This design was run with a modified .lib file in place of the original IHP SG13G2 PDK's. Gate delays, capacitances and power were changed (see the excerpt below), so these are not the results of the original IHP SG13G2. The PDK's .lef, .gds and wire RC files are unchanged.

`src/rtl/root_bit.sv`:
```
`default_nettype none
// ============================================================================
// Module      : root_bit
// Description : Iterative integer k-th root extractor. Finds the largest
//               ROOT_W-bit r with r^pow <= value by a bit-serial binary
//               search over the root bits, recomputing each candidate power
//               with one multiply per clock. Flags exact roots and pow==0.
// Revision    : 1.0 - initial release
// ============================================================================
module root_bit #(
  parameter int VAL_W  = 16,
  parameter int ROOT_W = 5,
  parameter int POW_W  = 3
) (
  input  logic              clk,
  input  logic              rst_n,
  input  logic              start,
  input  logic [VAL_W-1:0]  value,
  input  logic [POW_W-1:0]  pow,
  output logic [ROOT_W-1:0] root,
  output logic              exact,
  output logic              err,
  output logic              busy,
  output logic              done
);

  // Full product width: a VAL_W power times a ROOT_W candidate never loses bits.
  localparam int c_PROD_W = VAL_W + ROOT_W;
  localparam int c_BIT_W  = (ROOT_W > 1) ? $clog2(ROOT_W) : 1;
  localparam logic [c_BIT_W-1:0] c_TOP_BIT = c_BIT_W'(ROOT_W - 1);

  typedef enum logic [1:0] {
    S_IDLE = 2'd0,
    S_MUL  = 2'd1,
    S_CMP  = 2'd2,
    S_DONE = 2'd3
  } state_t;

  state_t r_state;
  state_t w_state_nxt;

  // Latched operands
  logic [VAL_W-1:0]   r_value;
  logic [POW_W-1:0]   r_pow;

  // Search state
  logic [c_BIT_W-1:0] r_bit;
  logic [ROOT_W-1:0]  r_acc;
  logic [ROOT_W-1:0]  r_cand;
  logic [VAL_W-1:0]   r_p;
  logic               r_sat;
  logic [POW_W-1:0]   r_cnt;
  logic               r_exact_acc;

  // Result registers
  logic [ROOT_W-1:0]  r_root;
  logic               r_exact;
  logic               r_err;
  logic               r_busy;
  logic               r_done;

  // Datapath helpers
  logic [c_PROD_W-1:0] w_prod;
  logic                w_ovf;
  logic                w_keep;
  logic                w_eq;
  logic [ROOT_W-1:0]   w_acc_fin;
  logic                w_exact_fin;
  logic [c_BIT_W-1:0]  w_bit_dec;
  logic [ROOT_W-1:0]  w_bit_mask;
  logic [ROOT_W-1:0]  w_cand_nxt;
  logic [ROOT_W-1:0]  w_top_mask;

  // One candidate-power multiply step; any bit above VAL_W means overflow.
  always_comb begin
    w_prod = c_PROD_W'(r_p) * c_PROD_W'(r_cand);
    w_ovf  = |w_prod[c_PROD_W-1:VAL_W];
  end

  // Comparison of the finished power against the radicand and next candidate.
  always_comb begin
    // A saturated power exceeded the value range, so it can never be kept.
    w_keep      = !r_sat && (r_p <= r_value);
    w_eq        = (r_p == r_value);
    w_acc_fin   = w_keep ? r_cand : r_acc;
    w_exact_fin = w_keep ? w_eq : r_exact_acc;
    w_bit_dec   = r_bit - c_BIT_W'(1);
    w_bit_mask  = ROOT_W'(1) << w_bit_dec;
    w_cand_nxt  = w_acc_fin | w_bit_mask;
    w_top_mask  = ROOT_W'(1) << c_TOP_BIT;
  end

  // State register.
  always_ff @(posedge clk) begin
    if (!rst_n) begin
      r_state <= S_IDLE;
    end else begin
      r_state <= w_state_nxt;
    end
  end

  // Next-state logic.
  always_comb begin
    w_state_nxt = r_state;
    case (r_state)
      S_IDLE: begin
        if (start) begin
          w_state_nxt = (pow == '0) ? S_DONE : S_MUL;
        end
      end
      S_MUL: begin
        // The multiply issued with cnt==1 is the last one for this candidate.
        if (r_cnt == POW_W'(1)) begin
          w_state_nxt = S_CMP;
        end
      end
      S_CMP: begin
        w_state_nxt = (r_bit == '0) ? S_DONE : S_MUL;
      end
      S_DONE: begin
        w_state_nxt = S_IDLE;
      end
      default: begin
        w_state_nxt = S_IDLE;
      end
    endcase
  end

  // Operand latch, search datapath and result registers.
  always_ff @(posedge clk) begin
    if (!rst_n) begin
      r_value     <= '0;
      r_pow       <= '0;
      r_bit       <= '0;
      r_acc       <= '0;
      r_cand      <= '0;
      r_p         <= '0;
      r_sat       <= 1'b0;
      r_cnt       <= '0;
      r_exact_acc <= 1'b0;
      r_root      <= '0;
      r_exact     <= 1'b0;
      r_err       <= 1'b0;
      r_busy      <= 1'b0;
      r_done      <= 1'b0;
    end else begin
      r_done <= 1'b0;
      case (r_state)
        S_IDLE: begin
          if (start) begin
            if (pow != '0) begin
              r_value     <= value;
              r_pow       <= pow;
              r_bit       <= c_TOP_BIT;
              r_acc       <= '0;
              r_cand      <= w_top_mask;
              r_p         <= VAL_W'(1);
              r_sat       <= 1'b0;
              r_cnt       <= pow;
              r_exact_acc <= 1'b0;
              r_busy      <= 1'b1;
            end else begin
              // A zeroth root is undefined: report it without searching.
              r_root  <= '0;
              r_exact <= 1'b0;
              r_err   <= 1'b1;
              r_done  <= 1'b1;
            end
          end
        end
        S_MUL: begin
          // Once saturated the power value is meaningless; the flag is sticky.
          r_p   <= w_prod[VAL_W-1:0];
          r_sat <= r_sat | w_ovf;
          r_cnt <= r_cnt - POW_W'(1);
        end
        S_CMP: begin
          if (w_keep) begin
            r_acc       <= r_cand;
            r_exact_acc <= w_eq;
          end
          if (r_bit == '0) begin
            r_root <= w_acc_fin;
            // value==0 keeps no candidate, yet 0^pow==0 is exact.
            r_exact <= w_exact_fin | (r_value == '0);
            r_err   <= 1'b0;
            r_done  <= 1'b1;
          end else begin
            r_bit  <= w_bit_dec;
            r_cand <= w_cand_nxt;
            r_p    <= VAL_W'(1);
            r_sat  <= 1'b0;
            r_cnt  <= r_pow;
          end
        end
        S_DONE: begin
          r_busy <= 1'b0;
        end
        default: begin
          r_busy <= 1'b0;
        end
      endcase
    end
  end

  assign root  = r_root;
  assign exact = r_exact;
  assign err   = r_err;
  assign busy  = r_busy;
  assign done  = r_done;

endmodule
`default_nettype wire
```
`config.mk`:
```
export PLATFORM = ihp-sg13g2
export DESIGN_NAME = root_bit
export DESIGN_NICKNAME = d
export VERILOG_FILES = /design/src/rtl/root_bit.sv
export SDC_FILE = /design/constraint.sdc
export NUM_CORES = 1
export LEC_CHECK = 0
export BUFFER_PORTS_ARGS = -buffer_cell sg13g2_buf_2
export CELL_PAD_IN_SITES_DETAIL_PLACEMENT = 1
export CELL_PAD_IN_SITES_GLOBAL_PLACEMENT = 1
export CORE_MARGIN = 20
export CORE_UTILIZATION = 45
export DETAILED_ROUTE_END_ITERATION = 8
export GPL_ROUTABILITY_DRIVEN = 0
export LIB_FILES = /design/modified/sg13g2_stdcell_typ_1p20V_25C.lib
export PLACE_DENSITY_LB_ADDON = 0.08
export SYNTH_ARGS = -nofsm -noshare
export SYNTH_HDL_FRONTEND = slang
export SYNTH_SLANG_ARGS = --single-unit
```
`constraint.sdc`:
```
create_clock -name clk -period 2.1 [get_ports clk]
set_input_delay 0.315 -clock clk [delete_from_list [all_inputs] [get_ports clk]]
set_output_delay 0.315 -clock clk [all_outputs]
set_load 0.02 [all_outputs]
```
`ihp-sg13g2_excerpts/config.mk`:
```
# Excerpt of ihp-sg13g2/config.mk
# The design's config.mk overrides what is set with ?=.
export DONT_USE_CELLS += \
sg13g2_lgcp_1 \
sg13g2_sighold \
sg13g2_slgcp_1 \
sg13g2_dfrbp_2
export CORE_MARGIN ?= 17.5
export PLACE_DENSITY ?= 0.65
export MIN_ROUTING_LAYER    ?= Metal2
export MAX_ROUTING_LAYER    ?= Metal5
```
`ihp-sg13g2_excerpts/tech.lef`:
```
# Excerpt of ihp-sg13g2/lef/sg13g2_tech.lef
LAYER Metal1
  TYPE ROUTING ;
  DIRECTION HORIZONTAL ;
  PITCH 0.42 ;
  WIDTH 0.16 ;
END Metal1
LAYER Metal2
  TYPE ROUTING ;
  DIRECTION VERTICAL ;
  PITCH 0.48 ;
  WIDTH 0.20 ;
END Metal2
LAYER Metal3
  TYPE ROUTING ;
  DIRECTION HORIZONTAL ;
  PITCH 0.42 ;
  WIDTH 0.20 ;
END Metal3
LAYER Metal4
  TYPE ROUTING ;
  DIRECTION VERTICAL ;
  PITCH 0.48 ;
  WIDTH 0.20 ;
END Metal4
LAYER Metal5
  TYPE ROUTING ;
  DIRECTION HORIZONTAL ;
  PITCH 0.42 ;
  WIDTH 0.20 ;
END Metal5
# Excerpt of ihp-sg13g2/lef/sg13g2_stdcell.lef
SITE CoreSite
  CLASS CORE ;
  SIZE 0.48 BY 3.78 ;
END CoreSite
```
`ihp-sg13g2_excerpts/setRC.tcl`:
```
# Excerpt of ihp-sg13g2/setRC.tcl
# Resistance in kohm and capacitance in pF, per um of wire. Final timing uses extracted values instead.
set_layer_rc -layer Metal2 -resistance 2.53519E-03 -capacitance 1.69121E-04
set_layer_rc -layer Metal3 -resistance 1.54329E-03 -capacitance 1.82832E-04
set_layer_rc -layer Metal4 -resistance 6.31424E-04 -capacitance 1.66454E-04
set_layer_rc -layer Metal5 -resistance 6.84051E-04 -capacitance 8.57431E-05
set_wire_rc -signal -resistance 2.07259E-03 -capacitance 1.73072E-04
set_wire_rc -clock -resistance 2.48603E-03 -capacitance 1.44812E-04
```
`ihp-sg13g2_excerpts/modified/cells.lib`:
```
/* modified .lib: these are not the original PDK's values */
/* Excerpt of the modified library that the flow read. It holds, for a selection of cell families,
   the type with the most instances after synthesis of run 1. It also covers part of the worst setup
   path after layout of run 1. Delay tables are given for some arcs of that path, cut to the rows
   and columns near its slews and loads. Where several tables fit an arc's edges, the slowest sets
   its delay; tables that set no delay on this path are left out. Further tables are examples, with
   their first few index points only. Everything else is left out. */
/* /design/modified/sg13g2_stdcell_typ_1p20V_25C.lib (modified) */
library (sg13g2_stdcell_typ_1p20V_25C) {
  delay_model : table_lookup;
  capacitive_load_unit (1,pf);
  leakage_power_unit : "1pW";
  time_unit : "1ns";
  voltage_unit : "1V";
  input_threshold_pct_fall : 50;
  input_threshold_pct_rise : 50;
  nom_voltage : 1.2;
  output_threshold_pct_fall : 50;
  output_threshold_pct_rise : 50;
  slew_lower_threshold_pct_fall : 20;
  slew_lower_threshold_pct_rise : 20;
  slew_upper_threshold_pct_fall : 80;
  slew_upper_threshold_pct_rise : 80;
  power_lut_template (POWER_7x7ds1) {
    variable_1 : input_transition_time;
    variable_2 : total_output_net_capacitance;
  }
  lu_table_template (TIMING_DELAY_7x7ds1) {
    variable_1 : input_net_transition;
    variable_2 : total_output_net_capacitance;
  }
  power_lut_template (passive_POWER_7x1ds1) {
    variable_1 : input_transition_time;
  }
  cell (sg13g2_a21oi_1) {
    area : 9.072;
    cell_leakage_power : 171.716;
    pin (Y) {
      direction : "output";
      function : "!((A1*A2)+B1)";
    }
    pin (A1) {
      direction : "input";
      capacitance : 0.00367698;
      rise_capacitance : 0.00364282;
      fall_capacitance : 0.00371114;
    }
    pin (A2) {
      direction : "input";
      capacitance : 0.00372038;
      rise_capacitance : 0.0037769;
      fall_capacitance : 0.00366386;
    }
    pin (B1) {
      direction : "input";
      capacitance : 0.00351151;
      rise_capacitance : 0.00359754;
      fall_capacitance : 0.0034255;
    }
  }
  cell (sg13g2_a22oi_1) {
    area : 10.8486;
    pin (Y) {
      direction : "output";
      function : "!((A1*A2)+(B1*B2))";
      timing () {
        related_pin : "B2";
        timing_sense : negative_unate;
        timing_type : combinational;
        when : "(A1 * !A2)";
        cell_fall (TIMING_DELAY_7x7ds1) {
          index_1 ("0.0186, 0.0966");
          index_2 ("0.001, 0.0234");
          values ( \
            "0.0418693, 0.155495", \
            "0.0724189, 0.206207" \
          );
        }
      }
    }
    pin (A1) {
      direction : "input";
      capacitance : 0.0037864;
      rise_capacitance : 0.0037583;
      fall_capacitance : 0.00381451;
    }
    pin (A2) {
      direction : "input";
      capacitance : 0.00377674;
      rise_capacitance : 0.00383941;
      fall_capacitance : 0.00371408;
    }
    pin (B1) {
      direction : "input";
      capacitance : 0.0037062;
      rise_capacitance : 0.00387356;
      fall_capacitance : 0.00353885;
    }
    pin (B2) {
      direction : "input";
      capacitance : 0.00367878;
      rise_capacitance : 0.00375612;
      fall_capacitance : 0.00360144;
    }
  }
  cell (sg13g2_and2_1) {
    area : 9.072;
    cell_leakage_power : 322.007;
    pin (X) {
      direction : "output";
      function : "(A*B)";
    }
    pin (A) {
      direction : "input";
      capacitance : 0.0020849;
      rise_capacitance : 0.00208638;
      fall_capacitance : 0.00208341;
    }
    pin (B) {
      direction : "input";
      capacitance : 0.00207962;
      rise_capacitance : 0.00212339;
      fall_capacitance : 0.00203585;
    }
  }
  cell (sg13g2_and3_1) {
    area : 12.7008;
    pin (X) {
      direction : "output";
      function : "(A*B*C)";
      timing () {
        related_pin : "A";
        timing_sense : positive_unate;
        timing_type : combinational;
        cell_fall (TIMING_DELAY_7x7ds1) {
          index_1 ("0.0186, 0.0966");
          index_2 ("0.001, 0.0234");
          values ( \
            "0.0530914, 0.103277", \
            "0.0836407, 0.135121" \
          );
        }
      }
    }
    pin (A) {
      direction : "input";
      capacitance : 0.00207929;
      rise_capacitance : 0.00207345;
      fall_capacitance : 0.00208512;
    }
    pin (B) {
      direction : "input";
      capacitance : 0.00206182;
      rise_capacitance : 0.00209635;
      fall_capacitance : 0.00202728;
    }
    pin (C) {
      direction : "input";
      capacitance : 0.00206843;
      rise_capacitance : 0.00211282;
      fall_capacitance : 0.00202405;
    }
  }
  cell (sg13g2_buf_1) {
    area : 7.2576;
    cell_leakage_power : 133.484;
    pin (X) {
      direction : "output";
      function : "A";
      timing () {
        related_pin : "A";
        timing_sense : positive_unate;
        timing_type : combinational;
        cell_rise (TIMING_DELAY_7x7ds1) {
          index_1 ("0.0186, 0.0966, 0.174");
          index_2 ("0.001, 0.0234");
          values ( \
            "0.0362817, 0.08418", \
            "0.0605712, 0.108936", \
            "0.0757652, 0.124669" \
          );
        }
      }
    }
    pin (A) {
      direction : "input";
      capacitance : 0.00203705;
      rise_capacitance : 0.00206346;
      fall_capacitance : 0.00201065;
    }
  }
  cell (sg13g2_dfrbpq_1) {
    area : 48.9888;
    cell_leakage_power : 1163.98;
    pin (Q) {
      direction : "output";
      function : "IQ";
    }
    pin (CLK) {
      direction : "input";
      capacitance : 0.00340671;
      rise_capacitance : 0.0036523;
      fall_capacitance : 0.00312018;
      internal_power () {
        rise_power (passive_POWER_7x1ds1) {
          index_1 ("0.0186, 0.0966, 0.174");
          values ( \
            "0.0183377, 0.0176964, 0.0177403" \
          );
        }
      }
    }
    pin (D) {
      direction : "input";
      capacitance : 0.00174613;
      rise_capacitance : 0.00173372;
      fall_capacitance : 0.00175856;
    }
    pin (RESET_B) {
      direction : "input";
      capacitance : 0.00625659;
      rise_capacitance : 0.00626881;
      fall_capacitance : 0.00624641;
    }
    ff (IQ,IQN) {
      clear : "RESET_B'";
      clocked_on : "CLK";
      next_state : "D";
    }
  }
  cell (sg13g2_dfrbpq_2) {
    area : 50.8032;
    pin (Q) {
      direction : "output";
      function : "IQ";
      timing () {
        related_pin : "CLK";
        timing_sense : non_unate;
        timing_type : rising_edge;
        cell_rise (TIMING_DELAY_7x7ds1) {
          index_1 ("0.0186, 0.0966");
          index_2 ("0.001, 0.0468, 0.078");
          values ( \
            "0.152406, 0.217713, 0.257352", \
            "0.186575, 0.251874, 0.291483" \
          );
        }
      }
    }
    pin (CLK) {
      direction : "input";
      capacitance : 0.00341824;
      rise_capacitance : 0.00366426;
      fall_capacitance : 0.00313122;
    }
    pin (D) {
      direction : "input";
      capacitance : 0.00175063;
      rise_capacitance : 0.0017384;
      fall_capacitance : 0.00176289;
    }
    pin (RESET_B) {
      direction : "input";
      capacitance : 0.00631079;
      rise_capacitance : 0.00632353;
      fall_capacitance : 0.00630017;
    }
    ff (IQ,IQN) {
      clear : "RESET_B'";
      clocked_on : "CLK";
      next_state : "D";
    }
  }
  cell (sg13g2_inv_1) {
    area : 5.4432;
    cell_leakage_power : 154.358;
    pin (Y) {
      direction : "output";
      function : "!(A)";
      timing () {
        related_pin : "A";
        timing_sense : negative_unate;
        timing_type : combinational;
        cell_rise (TIMING_DELAY_7x7ds1) {
          index_1 ("0.0186, 0.0966");
          index_2 ("0.001, 0.0234");
          values ( \
            "0.0180969, 0.0747093", \
            "0.0350534, 0.112094" \
          );
        }
      }
    }
    pin (A) {
      direction : "input";
      capacitance : 0.00275275;
      rise_capacitance : 0.00280243;
      fall_capacitance : 0.00270308;
    }
  }
  cell (sg13g2_mux2_1) {
    area : 18.144;
    cell_leakage_power : 625.701;
    pin (X) {
      direction : "output";
      function : "(!S*A0)+(S*A1)";
      timing () {
        related_pin : "S";
        timing_sense : negative_unate;
        timing_type : combinational;
        when : "(A0 * !A1)";
        cell_fall (TIMING_DELAY_7x7ds1) {
          index_1 ("0.0186, 0.0966");
          index_2 ("0.001, 0.0234");
          values ( \
            "0.151082, 0.223106", \
            "0.187471, 0.259417" \
          );
        }
      }
    }
    pin (A0) {
      direction : "input";
      capacitance : 0.00236347;
      rise_capacitance : 0.00239956;
      fall_capacitance : 0.00232737;
    }
    pin (A1) {
      direction : "input";
      capacitance : 0.00245192;
      rise_capacitance : 0.00248787;
      fall_capacitance : 0.00241597;
    }
    pin (S) {
      direction : "input";
      capacitance : 0.00429276;
      rise_capacitance : 0.0043321;
      fall_capacitance : 0.00425343;
    }
  }
  cell (sg13g2_nand2_1) {
    area : 7.2576;
    cell_leakage_power : 190.115;
    pin (Y) {
      direction : "output";
      function : "!(A*B)";
      internal_power () {
        related_pin : "B";
        rise_power (POWER_7x7ds1) {
          index_1 ("0.0186, 0.0966");
          index_2 ("0.001, 0.0234");
          values ( \
            "0.00193733, 0.00208386", \
            "0.00178582, 0.00194866" \
          );
        }
      }
    }
    pin (A) {
      direction : "input";
      capacitance : 0.00360741;
      rise_capacitance : 0.00365955;
      fall_capacitance : 0.00355528;
    }
    pin (B) {
      direction : "input";
      capacitance : 0.00372265;
      rise_capacitance : 0.00387004;
      fall_capacitance : 0.00357525;
    }
  }
  cell (sg13g2_nand2b_1) {
    area : 9.072;
    pin (Y) {
      direction : "output";
      function : "!(!A_N*B)";
      timing () {
        related_pin : "A_N";
        timing_sense : positive_unate;
        timing_type : combinational;
        cell_rise (TIMING_DELAY_7x7ds1) {
          index_1 ("0.0186, 0.0966, 0.174, 0.3294");
          index_2 ("0.001, 0.0234");
          values ( \
            "0.0369838, 0.0834697", \
            "0.0606632, 0.107554", \
            "0.0755972, 0.122917", \
            "0.0966402, 0.145551" \
          );
        }
      }
    }
    pin (A_N) {
      direction : "input";
      capacitance : 0.00280272;
      rise_capacitance : 0.00284012;
      fall_capacitance : 0.00276533;
    }
    pin (B) {
      direction : "input";
      capacitance : 0.00378171;
      rise_capacitance : 0.00392964;
      fall_capacitance : 0.0036338;
    }
  }
  cell (sg13g2_nor2_1) {
    area : 7.2576;
    cell_leakage_power : 205.65;
    pin (Y) {
      direction : "output";
      function : "!(A+B)";
    }
    pin (A) {
      direction : "input";
      capacitance : 0.00252376;
      rise_capacitance : 0.00250011;
      fall_capacitance : 0.00254742;
    }
    pin (B) {
      direction : "input";
      capacitance : 0.00242282;
      rise_capacitance : 0.002484;
      fall_capacitance : 0.00236163;
    }
  }
  cell (sg13g2_nor4_2) {
    area : 21.7728;
    pin (Y) {
      direction : "output";
      function : "!(A+B+C+D)";
      timing () {
        related_pin : "D";
        timing_sense : negative_unate;
        timing_type : combinational;
        cell_rise (TIMING_DELAY_7x7ds1) {
          index_1 ("0.0186, 0.0966, 0.174");
          index_2 ("0.001, 0.0468");
          values ( \
            "0.0591526, 0.322918", \
            "0.0822103, 0.347254", \
            "0.0991895, 0.373194" \
          );
        }
      }
    }
    pin (A) {
      direction : "input";
      capacitance : 0.00477987;
      rise_capacitance : 0.00472465;
      fall_capacitance : 0.00483508;
    }
    pin (B) {
      direction : "input";
      capacitance : 0.00474524;
      rise_capacitance : 0.00473084;
      fall_capacitance : 0.00475963;
    }
    pin (C) {
      direction : "input";
      capacitance : 0.00470781;
      rise_capacitance : 0.00473112;
      fall_capacitance : 0.0046845;
    }
    pin (D) {
      direction : "input";
      capacitance : 0.0045932;
      rise_capacitance : 0.0047465;
      fall_capacitance : 0.00443989;
    }
  }
  cell (sg13g2_o21ai_1) {
    area : 9.072;
    cell_leakage_power : 148.169;
    pin (Y) {
      direction : "output";
      function : "!((A1+A2)*B1)";
      timing () {
        related_pin : "A2";
        timing_sense : negative_unate;
        timing_type : combinational;
        cell_fall (TIMING_DELAY_7x7ds1) {
          index_1 ("0.0186, 0.0966, 0.174");
          index_2 ("0.001, 0.0234");
          values ( \
            "0.0267392, 0.0908976", \
            "0.0425446, 0.114744", \
            "0.0511845, 0.134403" \
          );
        }
      }
    }
    pin (A1) {
      direction : "input";
      capacitance : 0.00343898;
      rise_capacitance : 0.00353346;
      fall_capacitance : 0.0033445;
    }
    pin (A2) {
      direction : "input";
      capacitance : 0.00340741;
      rise_capacitance : 0.00359809;
      fall_capacitance : 0.00321673;
    }
    pin (B1) {
      direction : "input";
      capacitance : 0.00327382;
      rise_capacitance : 0.00336561;
      fall_capacitance : 0.00318203;
    }
  }
  cell (sg13g2_or2_1) {
    area : 9.072;
    cell_leakage_power : 149.363;
    pin (X) {
      direction : "output";
      function : "(A+B)";
      timing () {
        related_pin : "A";
        timing_sense : positive_unate;
        timing_type : combinational;
        cell_fall (TIMING_DELAY_7x7ds1) {
          index_1 ("0.0186, 0.0966");
          index_2 ("0.001, 0.0234");
          values ( \
            "0.0769645, 0.130622", \
            "0.101333, 0.155673" \
          );
        }
      }
    }
    pin (A) {
      direction : "input";
      capacitance : 0.00249344;
      rise_capacitance : 0.00248389;
      fall_capacitance : 0.00250297;
    }
    pin (B) {
      direction : "input";
      capacitance : 0.00232009;
      rise_capacitance : 0.00237245;
      fall_capacitance : 0.00226772;
    }
  }
  cell (sg13g2_tiehi) {
    area : 7.2576;
    cell_leakage_power : 78.3892;
    pin (L_HI) {
      direction : "output";
      function : "1";
    }
  }
  cell (sg13g2_xnor2_1) {
    area : 14.5152;
    cell_leakage_power : 280.464;
    pin (Y) {
      direction : "output";
      function : "!(A^B)";
      timing () {
        related_pin : "A";
        timing_sense : non_unate;
        timing_type : combinational;
        cell_rise (TIMING_DELAY_7x7ds1) {
          index_1 ("0.0186, 0.0966, 0.174");
          index_2 ("0.001, 0.0234, 0.039");
          values ( \
            "0.0446048, 0.15286, 0.226605", \
            "0.067189, 0.179238, 0.253281", \
            "0.0812187, 0.202021, 0.276703" \
          );
        }
      }
      internal_power () {
        related_pin : "B";
        rise_power (POWER_7x7ds1) {
          index_1 ("0.0186, 0.0966");
          index_2 ("0.001, 0.0234");
          values ( \
            "0.0118524, 0.0118032", \
            "0.01135, 0.0115849" \
          );
        }
      }
    }
    pin (A) {
      direction : "input";
      capacitance : 0.00460987;
      rise_capacitance : 0.00463708;
      fall_capacitance : 0.00458265;
    }
    pin (B) {
      direction : "input";
      capacitance : 0.00417241;
      rise_capacitance : 0.00418988;
      fall_capacitance : 0.00415495;
    }
  }
}
```
# results with the modified .lib
; ---- Use of the excerpt's cells after synthesis of run 1
[synth_cell_usage]
columns = cell, n, total_area_um2
row1 = nand2_1, 166, 1204.8
row2 = a21oi_1, 99, 898.1
row3 = xnor2_1, 94, 1364.4
row4 = nor2_1, 88, 638.7
row5 = o21ai_1, 87, 789.3
row6 = buf_1, 72, 522.5
row7 = dfrbpq_1, 64, 3135.3
row8 = a22oi_1, 43, 466.5
row9 = nand2b_1, 37, 335.7
row10 = inv_1, 30, 163.3
row11 = and2_1, 17, 154.2
row12 = mux2_1, 16, 290.3
row13 = or2_1, 12, 108.9
row14 = and3_1, 5, 63.5
row15 = nor4_2, 1, 21.8
row16 = tiehi, 1, 7.3
row17 = types not in the excerpt (20), 246, 2962.9
row18 = total, 1078, 13127.4

; ---- Worst setup path after layout of run 1, arc by arc
; With extracted wires. A load is pins plus wire; the timer also models wire resistance, so a delay can differ from the table's value at that load.
[layout_path_start]
path_kind = register -> register
launch_clk_at_ns = 0.1978
[layout_path_arcs]
columns = cell, arc, edges, input_wire_delay_ns, in_slew_ns, output_load_pF, arc_delay_ns, t_out_ns
row1 = dfrbpq_2, CLK to Q, rise to rise, 0.0000, 0.0175, 0.0350, 0.2001, 0.3979
row2 = buf_1, A to X, rise to rise, 0.0002, 0.0741, 0.0113, 0.0756, 0.4737
row3 = a22oi_1, B2 to Y, rise to fall, 0.0002, 0.0404, 0.0171, 0.1359, 0.6098
row4 = a221oi_1, B1 to Y, fall to rise, 0.0004, 0.1478, 0.0097, 0.2616, 0.8718
row5 = a22oi_1, A1 to Y, rise to fall, 0.0001, 0.2228, 0.0043, 0.1514, 1.0233
row6 = buf_2, A to X, fall to fall, 0.0000, 0.1028, 0.0121, 0.0835, 1.1069
row7 = or2_1, A to X, fall to fall, 0.0000, 0.0242, 0.0125, 0.1062, 1.2131
row8 = a221oi_1, A2 to Y, fall to rise, 0.0001, 0.0459, 0.0058, 0.2079, 1.4211
row9 = nand2b_1, A_N to Y, rise to rise, 0.0001, 0.1714, 0.0079, 0.0896, 1.5108
row10 = a22oi_1, B2 to Y, rise to fall, 0.0001, 0.0336, 0.0058, 0.0730, 1.5838
row11 = a21o_1, A2 to X, fall to fall, 0.0000, 0.0781, 0.0031, 0.1578, 1.7416
row12 = buf_2, A to X, fall to fall, 0.0000, 0.0336, 0.0106, 0.0590, 1.8006
row13 = nor4_2, D to Y, fall to rise, 0.0002, 0.0212, 0.0031, 0.0720, 1.8728
row14 = buf_2, A to X, rise to rise, 0.0000, 0.0869, 0.0308, 0.0981, 1.9709
row15 = o21ai_1, A2 to Y, rise to fall, 0.0012, 0.0534, 0.0061, 0.0493, 2.0214
row16 = and3_1, A to X, fall to fall, 0.0001, 0.0381, 0.0111, 0.0834, 2.1049
row17 = o21ai_1, A2 to Y, fall to rise, 0.0002, 0.0396, 0.0090, 0.0837, 2.1887
row18 = mux2_1, S to X, rise to fall, 0.0001, 0.0824, 0.0052, 0.1943, 2.3832
row19 = a221oi_1, B1 to Y, fall to rise, 0.0000, 0.0448, 0.0029, 0.1470, 2.5302
[layout_capture]
arrival_ns = 2.5303
required_time_ns = 2.1610
setup_slack_ns = -0.3693

# results with the modified .lib
==> results of run 1 <==
==> final cells by class <==
class,count,area [sq um]
clock buffer,31,851
fill,2233,10700
inverter,31,171
multi-input combinational,883,9080
sequential,64,3140
tie,64,464
timing repair buffer,468,3910
==> report_power, final <==
group / switching (mW) / total (mW) / internal (mW)
logic: 0.436 / 0.832 / 0.396
registers: 0.0566 / 2.96 / 2.91
clock network: 0.496 / 2.12 / 1.63
==> state kept, by name, summed over array words and instances (netlist names) <==
name / count
r_exact_acc: 1
r_p: 16
busy: 1
done: 1
root: 5
r_value: 16
r_sat: 1
r_bit: 3
r_acc: 5
err: 1
exact: 1
r_cand: 5
r_pow: 3
r_cnt: 3
r_state: 2
==> worst max-delay path, cell delays in order, from the launching register on <==
cell and delay (ns):
dfrbpq_2 0.20, buf_1 0.08, a22oi_1 0.14, a221oi_1 0.26
a22oi_1 0.15, buf_2 0.08, or2_1 0.11, a221oi_1 0.21
nand2b_1 0.09, a22oi_1 0.07, a21o_1 0.16, buf_2 0.06
nor4_2 0.07, buf_2 0.10, o21ai_1 0.05, and3_1 0.08
o21ai_1 0.08, mux2_1 0.19, a221oi_1 0.15
==> placed cells by master (no fill, tap or decap), types with 6 or more instances in the layout <==
cell,instances
buf_1,365
nand2_1,161
buf_2,96
xnor2_1,94
o21ai_1,87
nor2_1,83
a21oi_1,81
tiehi,64
dfrbpq_1,59
a22oi_1,43
nand2b_1,37
nor2b_1,34
inv_1,30
xor2_1,28
nor3_1,27
a21oi_2,23
nand4_1,22
a221oi_1,20
a21o_1,18
buf_16,18
nand3_1,17
and2_1,17
mux2_1,16
buf_8,15
or2_1,12
nor4_1,10
nor4_2,9
nand3b_1,8
or3_1,7
nand2_2,7
nor2_2,6
==> cells by family after synthesis <==
logic type | Yosys count | synth area share (%)
simple gates | 472 | 30.6
compound gates | 273 | 21.0
buf+inv | 130 | 8.71
xor+xnor | 122 | 13.5
flops | 64 | 23.9
mux | 16 | 2.21
other cells | 1 | 0.0553
==> how the worst min path moves through the flow <==
stage                  end  slack, ns  cells after the start
2_1_floorplan  r_exact_acc       0.26                      2
3_3_place_gp           err       0.26                      2
3_5_place_dp           err       0.27                      2
4_1_cts                err       0.27                      2
5_1_grt         r_value[4]       0.27                      3
6_report               err       0.28                      2
==> metrics by stage <==
step	utilization [%]	total power, mW	setup slack, ns
after floorplan	-	3.49	-0.0727
after global placement	55.4	3.66	-0.304
after detailed placement	55.4	3.68	-0.390
after CTS	60.8	5.86	-0.228
after global routing	62.2	6.06	-0.504
final	62.2	5.92	-0.369
==> layer usage <==
layer / GRT usage [%] / up-vias / wire (microns)
Metal5: 0 / - / 18
Metal4: 0.338 / 4 / 2750
Metal3: 15.7 / 397 / 15300
Metal2: 28.9 / 4392 / 21700
Metal1: - / 4596 / -
==> what timing repair did <==
item / 4_1_cts / 5_1_grt
setup buffers: 58 / 32
gates resized for setup: 49 / 36
hold buffers: 0 / 0
pin swaps: 65 / 65
endpoints found under the setup margin: 9 / 24
==> results.txt, run 1 <==
The flow ran to the end, but the final reports show violations. The checks that failed: max-fanout violations, negative setup slack. The headroom to the max-slew limit is 84.0%. The leakage power is 840 nW. The mean number of vias per cell is 6.09. The start point of the critical path is r_cand[3]. The cell count after synthesis came out at 1078. The number of nets with antenna violations after routing came out at 0.

By startpoint and endpoint, the worst setup path is classified as flop to flop. The via count is 9389. Before antenna repair, the detailed router went through 5 iterations.

The fmax is 405 MHz. The initial antenna violation count came to 0. The tightest hold path in the finished design has a slack of 0.278 ns. The detailed router finished its first iteration with 549 violations. The beginning of the worst register-to-register path is r_cand[3].

The tree is rooted in a buf_8. The most used flip-flop cell after synthesis is dfrbpq_1. The worst-margin pin slew is 0.401 ns. By instance count, the leading cell after synthesis is nand2_1.

The area share of the largest cell type after synthesis is 23.9%. Each instance of the synthesized netlist takes up on average 12.2 sq um. Across the run, the number of max-cap violations was 0.

The final layout net count came out at 1551. The clock insertion delay at the later pin of the skew report is 0.20 ns. The cell taking the most area after synthesis is dfrbpq_1. In the synthesized netlist, the cells that appear most often are 166 x nand2_1, 99 x a21oi_1, 94 x xnor2_1, 88 x nor2_1, 87 x o21ai_1. The largest net degree at the start of global routing came out at 17. The highest fanout seen on the critical path came out at 5. In this run the most critical hold path is launched from err. After synthesis, the netlist uses 36 different library cells. The core region is 28300 sq um. The initial core utilization is 46.3%. The signal arrival time at the worst endpoint is 2.53 ns. The floorplan step defined a die boundary enclosing 44400 sq um.

The depth of the worst register-to-register path is 18. The area overhead of the layout relative to synthesis is 34.2%. The horizontal die dimension is 211 microns. The via count of the first global-routing pass was 9164. For this run, the register share of the synthesized area comes to 23.9%. In this run the deepest clock path goes through 2 buffers. The repair_antennas step left the layout with diodes totalling 0. The worst-case clock skew is 0.0135 ns. After detailed routing, the average wire length per cell comes to 25.8 microns. The total half-perimeter wirelength after legalization and detailed placement came out at 27500 microns. In this run the cell area of the synthesized design comes to 13100 sq um.

The die height came out at 211 microns. Adding up every negative setup slack in the final design gives -1.81 ns. The critical path ends at r_sat. Excluding fillers, the count of instances in the completed layout stands at 1541.

Of the cells placed in the final design, the portion with a size suffix greater than 1 is 12.3%. The endpoint of the worst register-to-register path is r_sat. The total number of H-tree levels came out at 4. The required time of the critical path came out at 2.16 ns. Setup repair after global routing could not meet its margin everywhere. Setup violations remaining at the end of the flow were counted as 9. Across the placement rows, the number of tap cells is 0. The detailed-route wire length is 39700 microns.

The wire length of the first global-routing pass is 57900 microns. The least setup slack across all paths after layout is -0.369 ns. The max-fanout violation count is 1. After synthesis, the cell types taking the most area are dfrbpq_1 24%, xnor2_1 10%, nand2_1 9.2%. The total global-route track usage is 10.8%.

The share of the cycle needed by the critical path after routing came out at 118%. The global-route congestion overflow total is 0. The number of flip-flops and latches in the synthesized netlist came out at 64. The CTS buffer count is 17. The yosys synthesis warning count is 1. The final instance area is 17600 sq um. The placed instance count came out at 1430. After detailed routing, the number of remaining DRC violations is 0. Input and output buffers added on the ports amount to 30. For this design the top-level I/O count stands at 31.

The power density over the cells came out at 336 nW/um^2. Counting every sink on the clock net gives 64. The time the final worst path needs with I/O delays and setup is 2.47 ns.

The slack of the worst reg-to-reg path is -0.37 ns. The maximum resistive drop on vdd is 0.00865 V. The count of endpoints failing hold in the final timing report is 0. STA classifies the critical path startpoint as a flop. The final-report max-slew violation count is 0. TritonCTS built the clock tree. In this run the worst hold path is classified as flop to flop. The critical path endpoint category is a flop. The clock-pin slew reported for the worst setup and hold paths after clock tree synthesis is 0.02 ns. Summing all placed instances gives a cell area of 15700 sq um. The site row count came out at 44.
Note: power is estimated with default switching activity, not from simulation.
==> inputs of run 2 (changes only) <==
--- a/config.mk
+++ b/config.mk
@@ -7,2 +7,3 @@
 export LEC_CHECK = 0
+export ABC_AREA = 1
 export BUFFER_PORTS_ARGS = -buffer_cell sg13g2_buf_2
@@ -11,5 +12,4 @@
 export CORE_MARGIN = 20
-export CORE_UTILIZATION = 45
+export CORE_UTILIZATION = 43
 export DETAILED_ROUTE_END_ITERATION = 8
-export GPL_ROUTABILITY_DRIVEN = 0
 export LIB_FILES = /design/modified/sg13g2_stdcell_typ_1p20V_25C.lib
--- a/constraint.sdc
+++ b/constraint.sdc
@@ -3,2 +3,2 @@
 set_output_delay 0.315 -clock clk [all_outputs]
-set_load 0.02 [all_outputs]
+set_load 0.05 [all_outputs]
# results with the modified .lib
==> run 2 against run 1 <==
Net effect: sequential power rose by 3%; die area down 5.9%; the flow finishes with violations (max-fanout violations); via count is 32% lower; flip-flop and latch count stayed put; fmax is 21% higher; wire length is 39% lower; critical endpoint is now r_p[10].
==> results.txt, run 2 <==
The top cell types in the final layout, fill and taps aside, are 245 x nand2_1, 155 x inv_1, 119 x o21ai_1, 92 x buf_1, 77 x nand3_1. The number of flip-flops and latches in the synthesized netlist is 64. The signal arrival time at the worst endpoint came out at 2.14 ns.

The detailed-route wire length came out at 24300 microns. The via count of the first global-routing pass came out at 6390. The wire length on Metal3 came out at 10700 microns.

The total I/O pin count is 31. The area overhead of the layout relative to synthesis came out at 16.1%. The total global-route track usage is 7.55%.

The headroom to the max-slew limit is 85.7%. The worst setup path is of the flop to flop kind. The most common cell in the synthesized netlist is nand2_1.

The number of DRC violations after detailed routing is 0. The global-route congestion overflow total is 0. Summing every instance area after synthesis gives 11600 sq um. In the detailed route, the total length drawn on Metal4 is 250 microns. The clock-pin slew reported for the worst setup and hold paths after clock tree synthesis is 0.02 ns. The worst-margin pin slew came out at 0.358 ns. The maximum resistive drop on vdd is 0.0229 V.

The depth of the worst register-to-register path came out at 29. The clock insertion delay at the later pin of the skew report is 0.20 ns. Leaving out fill and tap cells, the most frequent cell in the layout is nand2_1. The largest registers in the layout are r_p x16, r_value x16. The final total power came out at 5.66 mW.

The slowest stage of the critical path belongs to the cell dfrbpq_2. The number of stages on the worst hold path came out at 3. For this block, wires on Metal2 add up to 13400 microns. The number of max-cap violations is 0.

The share of the cycle needed by the critical path after routing came out at 97.4%. The count of endpoints failing hold in the final timing report came out at 0. The part of the Yosys area used for sequential elements is 27.0%. The number of clock sinks seen by CTS came out at 64. The horizontal die dimension is 204 microns. The highest metal layer carrying signal wires in the routed design is Metal4.

The total area inside the core boundary comes to 26100 sq um. The power density over the cells came out at 419 nW/um^2. The final RePlAce weighted congestion came out at 0.506. The final-report max-slew violation count came out at 0.

Before antenna repair, the detailed router went through 4 iterations. The via count is 6350. The critical path endpoint category is a flop. The final reports fail on max-fanout violations. The mean number of vias per cell is 5.29. No sink is reached through more buffers than the 2 on the longest clock path. The number of tapcells is 0. The run finished, with violations left. By instance count, the cell type seen most on the critical path is buf_1. On the worst path, the slowest cell contributes a delay of 0.19 ns.

The initial core utilization came out at 44.6%. In this run, CTS created clock tree buffers numbering 17. The final total negative setup slack is 0 ns. The final layout contains 1225 nets. The fmax came out at 489 MHz. The initial antenna violation count came out at 0.

In the post-synthesis netlist, the biggest area contributors are dfrbpq_1 27%, nand2_1 16%, o21ai_1 9.3%. The synthesized design spends more area on one cell type than any other, namely dfrbpq_1. Measured along the y axis, the die boundary spans 204 microns.

The synthesized area divided by synthesized cell count is 11.3 sq um. The die covers 41800 sq um. The min-delay analysis places its worst path in the category input pin to flop. TritonCTS built the clock tree.

The yosys synthesis warning count came out at 1. The number of nets with antenna violations after routing came out at 0. The number of I/O port buffers is 30. For the finished layout, the period the worst path requires is 2.05 ns. Detailed placement finished with a half-perimeter wire length of 19400 microns. The top cell type by area accounts for 27.0% of the synthesized area. The total setup violations reported at the end of the flow came out at 0.

The max-fanout violation count came out at 1. The gate count of the mapped netlist came out at 1032. STA classifies the critical path startpoint as a flop. The most frequently used flop master after synthesis is dfrbpq_1. The DRC marker count from the first detailed-route iteration came out at 226. The commonest cells after synthesis are 258 x nand2_1, 156 x inv_1, 119 x o21ai_1, 77 x nand3_1, 64 x dfrbpq_1. The highest fanout seen on the critical path came out at 7.

The largest net degree at the start of global routing is 17. Between clock sinks in the finished design, the worst skew comes to 0.00631 ns. The wire length of the first global-routing pass is 37600 microns.

In this run the clock root is driven by a buf_8. For this design the static power due to leakage is 1050 nW. The fraction of final layout cells sized beyond drive strength 1 came out at 12.9%.

The site row count came out at 42. The total number of H-tree levels came out at 4. The final routed wire length divided by cell count came out at 20.2 microns. The required time of the critical path came out at 2.20 ns. The count of unique library cells instantiated by Yosys is 31. The antenna cell count is 0.
## run 2: cell types whose count changed after synthesis, sizes merged, moves of 44 or more
cell   delta
buf      -54
nor2     -44
a21oi    -77
xnor2    -46
inv     +132
nand2   +132
nand3    +60
## run 2: repair_timing
item / in CTS / in global routing
resized for setup: 3 / 43
hold buffers: 0 / 0
setup buffers: 0 / 62
pin swaps: 0 / 64
endpoints found under the setup margin: 1 / 4
## run 2: critical path: cells and delay by family (launching register included)
family | cells | cell delay, ns
and+or+nand+nor | 11 | 0.56
AOI/OAI and AO/OA | 2 | 0.15
buffers and inverters | 12 | 0.64
DFF | 1 | 0.19
xor gates and xnor gates | 4 | 0.42
## run 2: kinds of logic after synthesis
group | synth area share (%)
AND/OR/NAND/NOR | 36.2
AO/OA/AOI/OAI | 13.9
flip-flops | 27.0
buffers and inverters | 12.6
XOR/XNOR | 10.2
other | 0.0624
## run 2: metrics by stage
step	hold WS (ns)	utilization [%]	cell area [sq um]	cells	setup WS, ns
floorplan	0.259	-	12100	1095	0.348
global placement	0.267	46.5	12100	1122	0.0378
global route	0.260	51.8	13500	1201	-0.0888
detailed placement	0.273	46.5	12100	1122	-0.0100
finish	0.271	51.8	13500	1201	0.0547
CTS	0.253	49.4	12900	1139	0.0000280
## run 2: final timing paths
check / end / start / slack, ns
max: r_p[10] / r_cand[3] / 0.05
min: done / rst_n / 0.27
max reg2reg: r_p[10] / r_cand[3] / 0.05
min reg2reg: err / err / 0.28
## run 2: metal layers
layer / GRT usage [%] / up-vias
Metal5: 0 / -
Metal4: 0 / 0
Metal3: 12.5 / 59
Metal2: 18.3 / 2755
Metal1: - / 3536
## run 2: cell type report
type | instances | area [sq um]
Tie cell | 64 | 464
Sequential cell | 64 | 3150
Inverter | 163 | 902
Multi-Input combinational cell | 759 | 7130
Timing Repair Buffer | 134 | 1100
Fill cell | 2056 | 12600
Clock buffer | 17 | 749
## run 2: power by group
group | total [mW] | switching (mW) | internal [mW]
Combinational | 0.632 | 0.374 | 0.258
Clock | 1.98 | 0.457 | 1.52
Sequential | 3.04 | 0.0617 | 2.98
==> inputs of run 3 (changes only) <==
- GPL_ROUTABILITY_DRIVEN: default -> 0
- RECOVER_POWER: default -> 50
# results with the modified .lib
==> run 3 against run 2 <==
Net effect: the run still ends with max-fanout violations unresolved; global-route usage unchanged; sequential share of layout area about the same; sequential power hardly changed; flip-flop and latch count stayed put; critical endpoint unchanged.
==> results.txt, run 3 (synthesized netlist as in run 2, its figures left out) <==
The required time of the critical path came out at 2.20 ns. The power density over the cells came out at 419 nW/um^2. The final reports fail on max-fanout violations. The share of the cycle needed by the critical path after routing came out at 97.3%. The maximum resistive drop on vdd is 0.0229 V. The via count of the first global-routing pass came out at 6390.

The worst-case clock skew is 0.00659 ns. The horizontal die dimension is 204 microns. The wire length of the first global-routing pass came out at 37600 microns. The worst-margin pin slew came out at 0.357 ns.

The area growth from synthesis to layout is 16.0%. The total I/O pin count is 31. The die height came out at 204 microns.

For the worst-skew pair, the clock arrives at the later sink with an insertion delay of 0.20 ns. The max-fanout violation count came out at 1. The min-delay analysis places its worst path in the category input pin to flop. Leaving out fill and tap cells, the most frequent cell in the layout is nand2_1. Based on the critical path, the design can be clocked at up to 489 MHz. The stage delay of the slowest cell on the critical path came out at 0.19 ns. In this run the tightest slew margin relative to its limit is 85.8%.

The antenna cell count is 0. The endpoint of the worst register-to-register path is r_p[10]. At the end of the flow, the number of nets in the layout was 1225. In the final layout, the registers with the most flip-flops are r_p x16, r_value x16. The signal arrival time at the worst endpoint is 2.14 ns. The least setup slack across all paths after layout came out at 0.0570 ns. Summed over all layers, the global routing overflow is 0. The master cell of the clock root buffer is buf_8.

The count of endpoints failing hold in the final timing report came out at 0. The length of the first detailed-routing pass in iterations is 4. The number of stages on the worst hold path is 3. The layout has 2059 filler cells. The initial antenna violation count is 0. Entering global routing, the biggest net connects 17 pins. STA classifies the critical path startpoint as a flop. Buffers placed on the I/O ports in this run total 30. The clock-pin slew reported for the worst setup and hold paths after clock tree synthesis came out at 0.02 ns. The worst register-to-register path begins at r_cand[3]. The number of DRC violations after detailed routing came out at 0. The run finished, with violations left. Summed over all layers, the routed wires come to 24300 microns. The total half-perimeter wirelength after legalization and detailed placement came out at 19400 microns.

The number of hold buffers added after CTS is 0. TritonCTS built the clock tree. Dividing the detail-routed wire length by the instance count gives 20.2 microns. The time the final worst path needs with I/O delays and setup is 2.04 ns. The cell family with the largest share of critical-path delay is buffers and inverters.

The leakage power came out at 1050 nW. The library cells used most frequently in the layout, excluding fill and tap cells, are 245 x nand2_1, 155 x inv_1, 119 x o21ai_1, 101 x buf_1, 77 x nand3_1. Together, buffers and inverters on the worst path number 12. At the end of the flow the core is filled with cells to 51.8%. The die covers 41800 sq um. The total number of H-tree levels is 4. The via count is 6333. The final-report max-slew violation count came out at 0.

For hold timing, the worst endpoint is done. The number of cells on the worst reg-to-reg path is 29. The startpoint identified for the worst hold timing path is rst_n.

Setup violations remaining at the end of the flow were counted as 0. The detail route stage leaves a number of antenna-violating nets equal to 0. On the critical path, the stage with the largest delay is an instance of dfrbpq_2. The post-place setup slack came out at -0.0100 ns. The DRC marker count from the first detailed-route iteration is 270.

The worst setup path is captured at a flop. In this run the standard cell core region covers 26100 sq um. The dominant cell type by count on the critical path is buf_1. The number of max-cap violations came out at 0. The fraction of final layout cells sized beyond drive strength 1 came out at 12.2%. The initial core utilization came out at 44.6%. The type of the worst setup path is flop to flop. The number of clock sinks seen by CTS came out at 64. The total global-route track usage is 7.55%. For flop-to-flop paths, the worst setup slack is 0.06 ns. The maximum clock insertion buffer count came out at 2. The number of tapcells came out at 0. The cell count along the critical path is 29. The highest fanout seen on the critical path is 7.

The initialized floorplan defines 42 standard-cell rows. The post-route worst hold slack came out at 0.271 ns. The mean number of vias per cell came out at 5.27. The CTS buffer count came out at 17.
## run 3: layout make-up
class,instances,area [sq um],area share (%)
Clock buffer,17,749,5.55
Inverter,163,902,6.68
Multi-Input combinational cell,759,7130,52.9
Timing Repair Buffer,134,1090,8.06
Tie cell,64,464,3.44
Sequential cell,64,3150,23.4
## run 3: routing by layer
metal	global-route usage, %	vias to the layer above	wire (microns)
Metal5	0	-	0
Metal4	0	0	254
Metal3	12.5	58	10700
Metal2	18.3	2739	13400
Metal1	-	3536	-
## run 3: repair_timing
action | CTS | global route
setup buffers | 0 | 62
resized for setup | 3 | 43
endpoints found under the setup margin | 1 | 4
pin swaps | 0 | 64
## run 3: worst max path at each step
| stage | startpoint | to | slack, ns |
|---|---|---|---|
| 2_1_floorplan | r_cand[3] | r_sat | 0.35 |
| 3_3_place_gp | r_cand[4] | r_sat | 0.04 |
| 3_5_place_dp | r_cand[4] | r_sat | -0.01 |
| 4_1_cts | r_cand[4] | r_sat | 0.00003 |
| 5_1_grt | r_cand[3] | r_p[10] | -0.09 |
| 6_report | r_cand[3] | r_p[10] | 0.06 |
## run 3: per-stage QoR
step | cell area, sq um | total power [mW] | setup TNS (ns) | std cells
6_report | 13500 | 5.65 | 0 | 1201
5_1_grt | 13500 | 5.80 | -0.145 | 1201
4_1_cts | 12900 | 5.64 | 0 | 1139
3_5_place_dp | 12100 | 3.65 | -0.0100 | 1122
3_3_place_gp | 12100 | 3.64 | 0 | 1122
2_1_floorplan | 12100 | 3.53 | 0 | 1095
## run 3: power breakdown
group          switching, mW  internal, mW
Combinational          0.374         0.253
Sequential            0.0615          2.98
Clock                  0.456          1.52
## run 3: worst min-delay path: stages
cell and delay (ns):
buf_2 0.07, nand2_1 0.03, inv_1 0.02
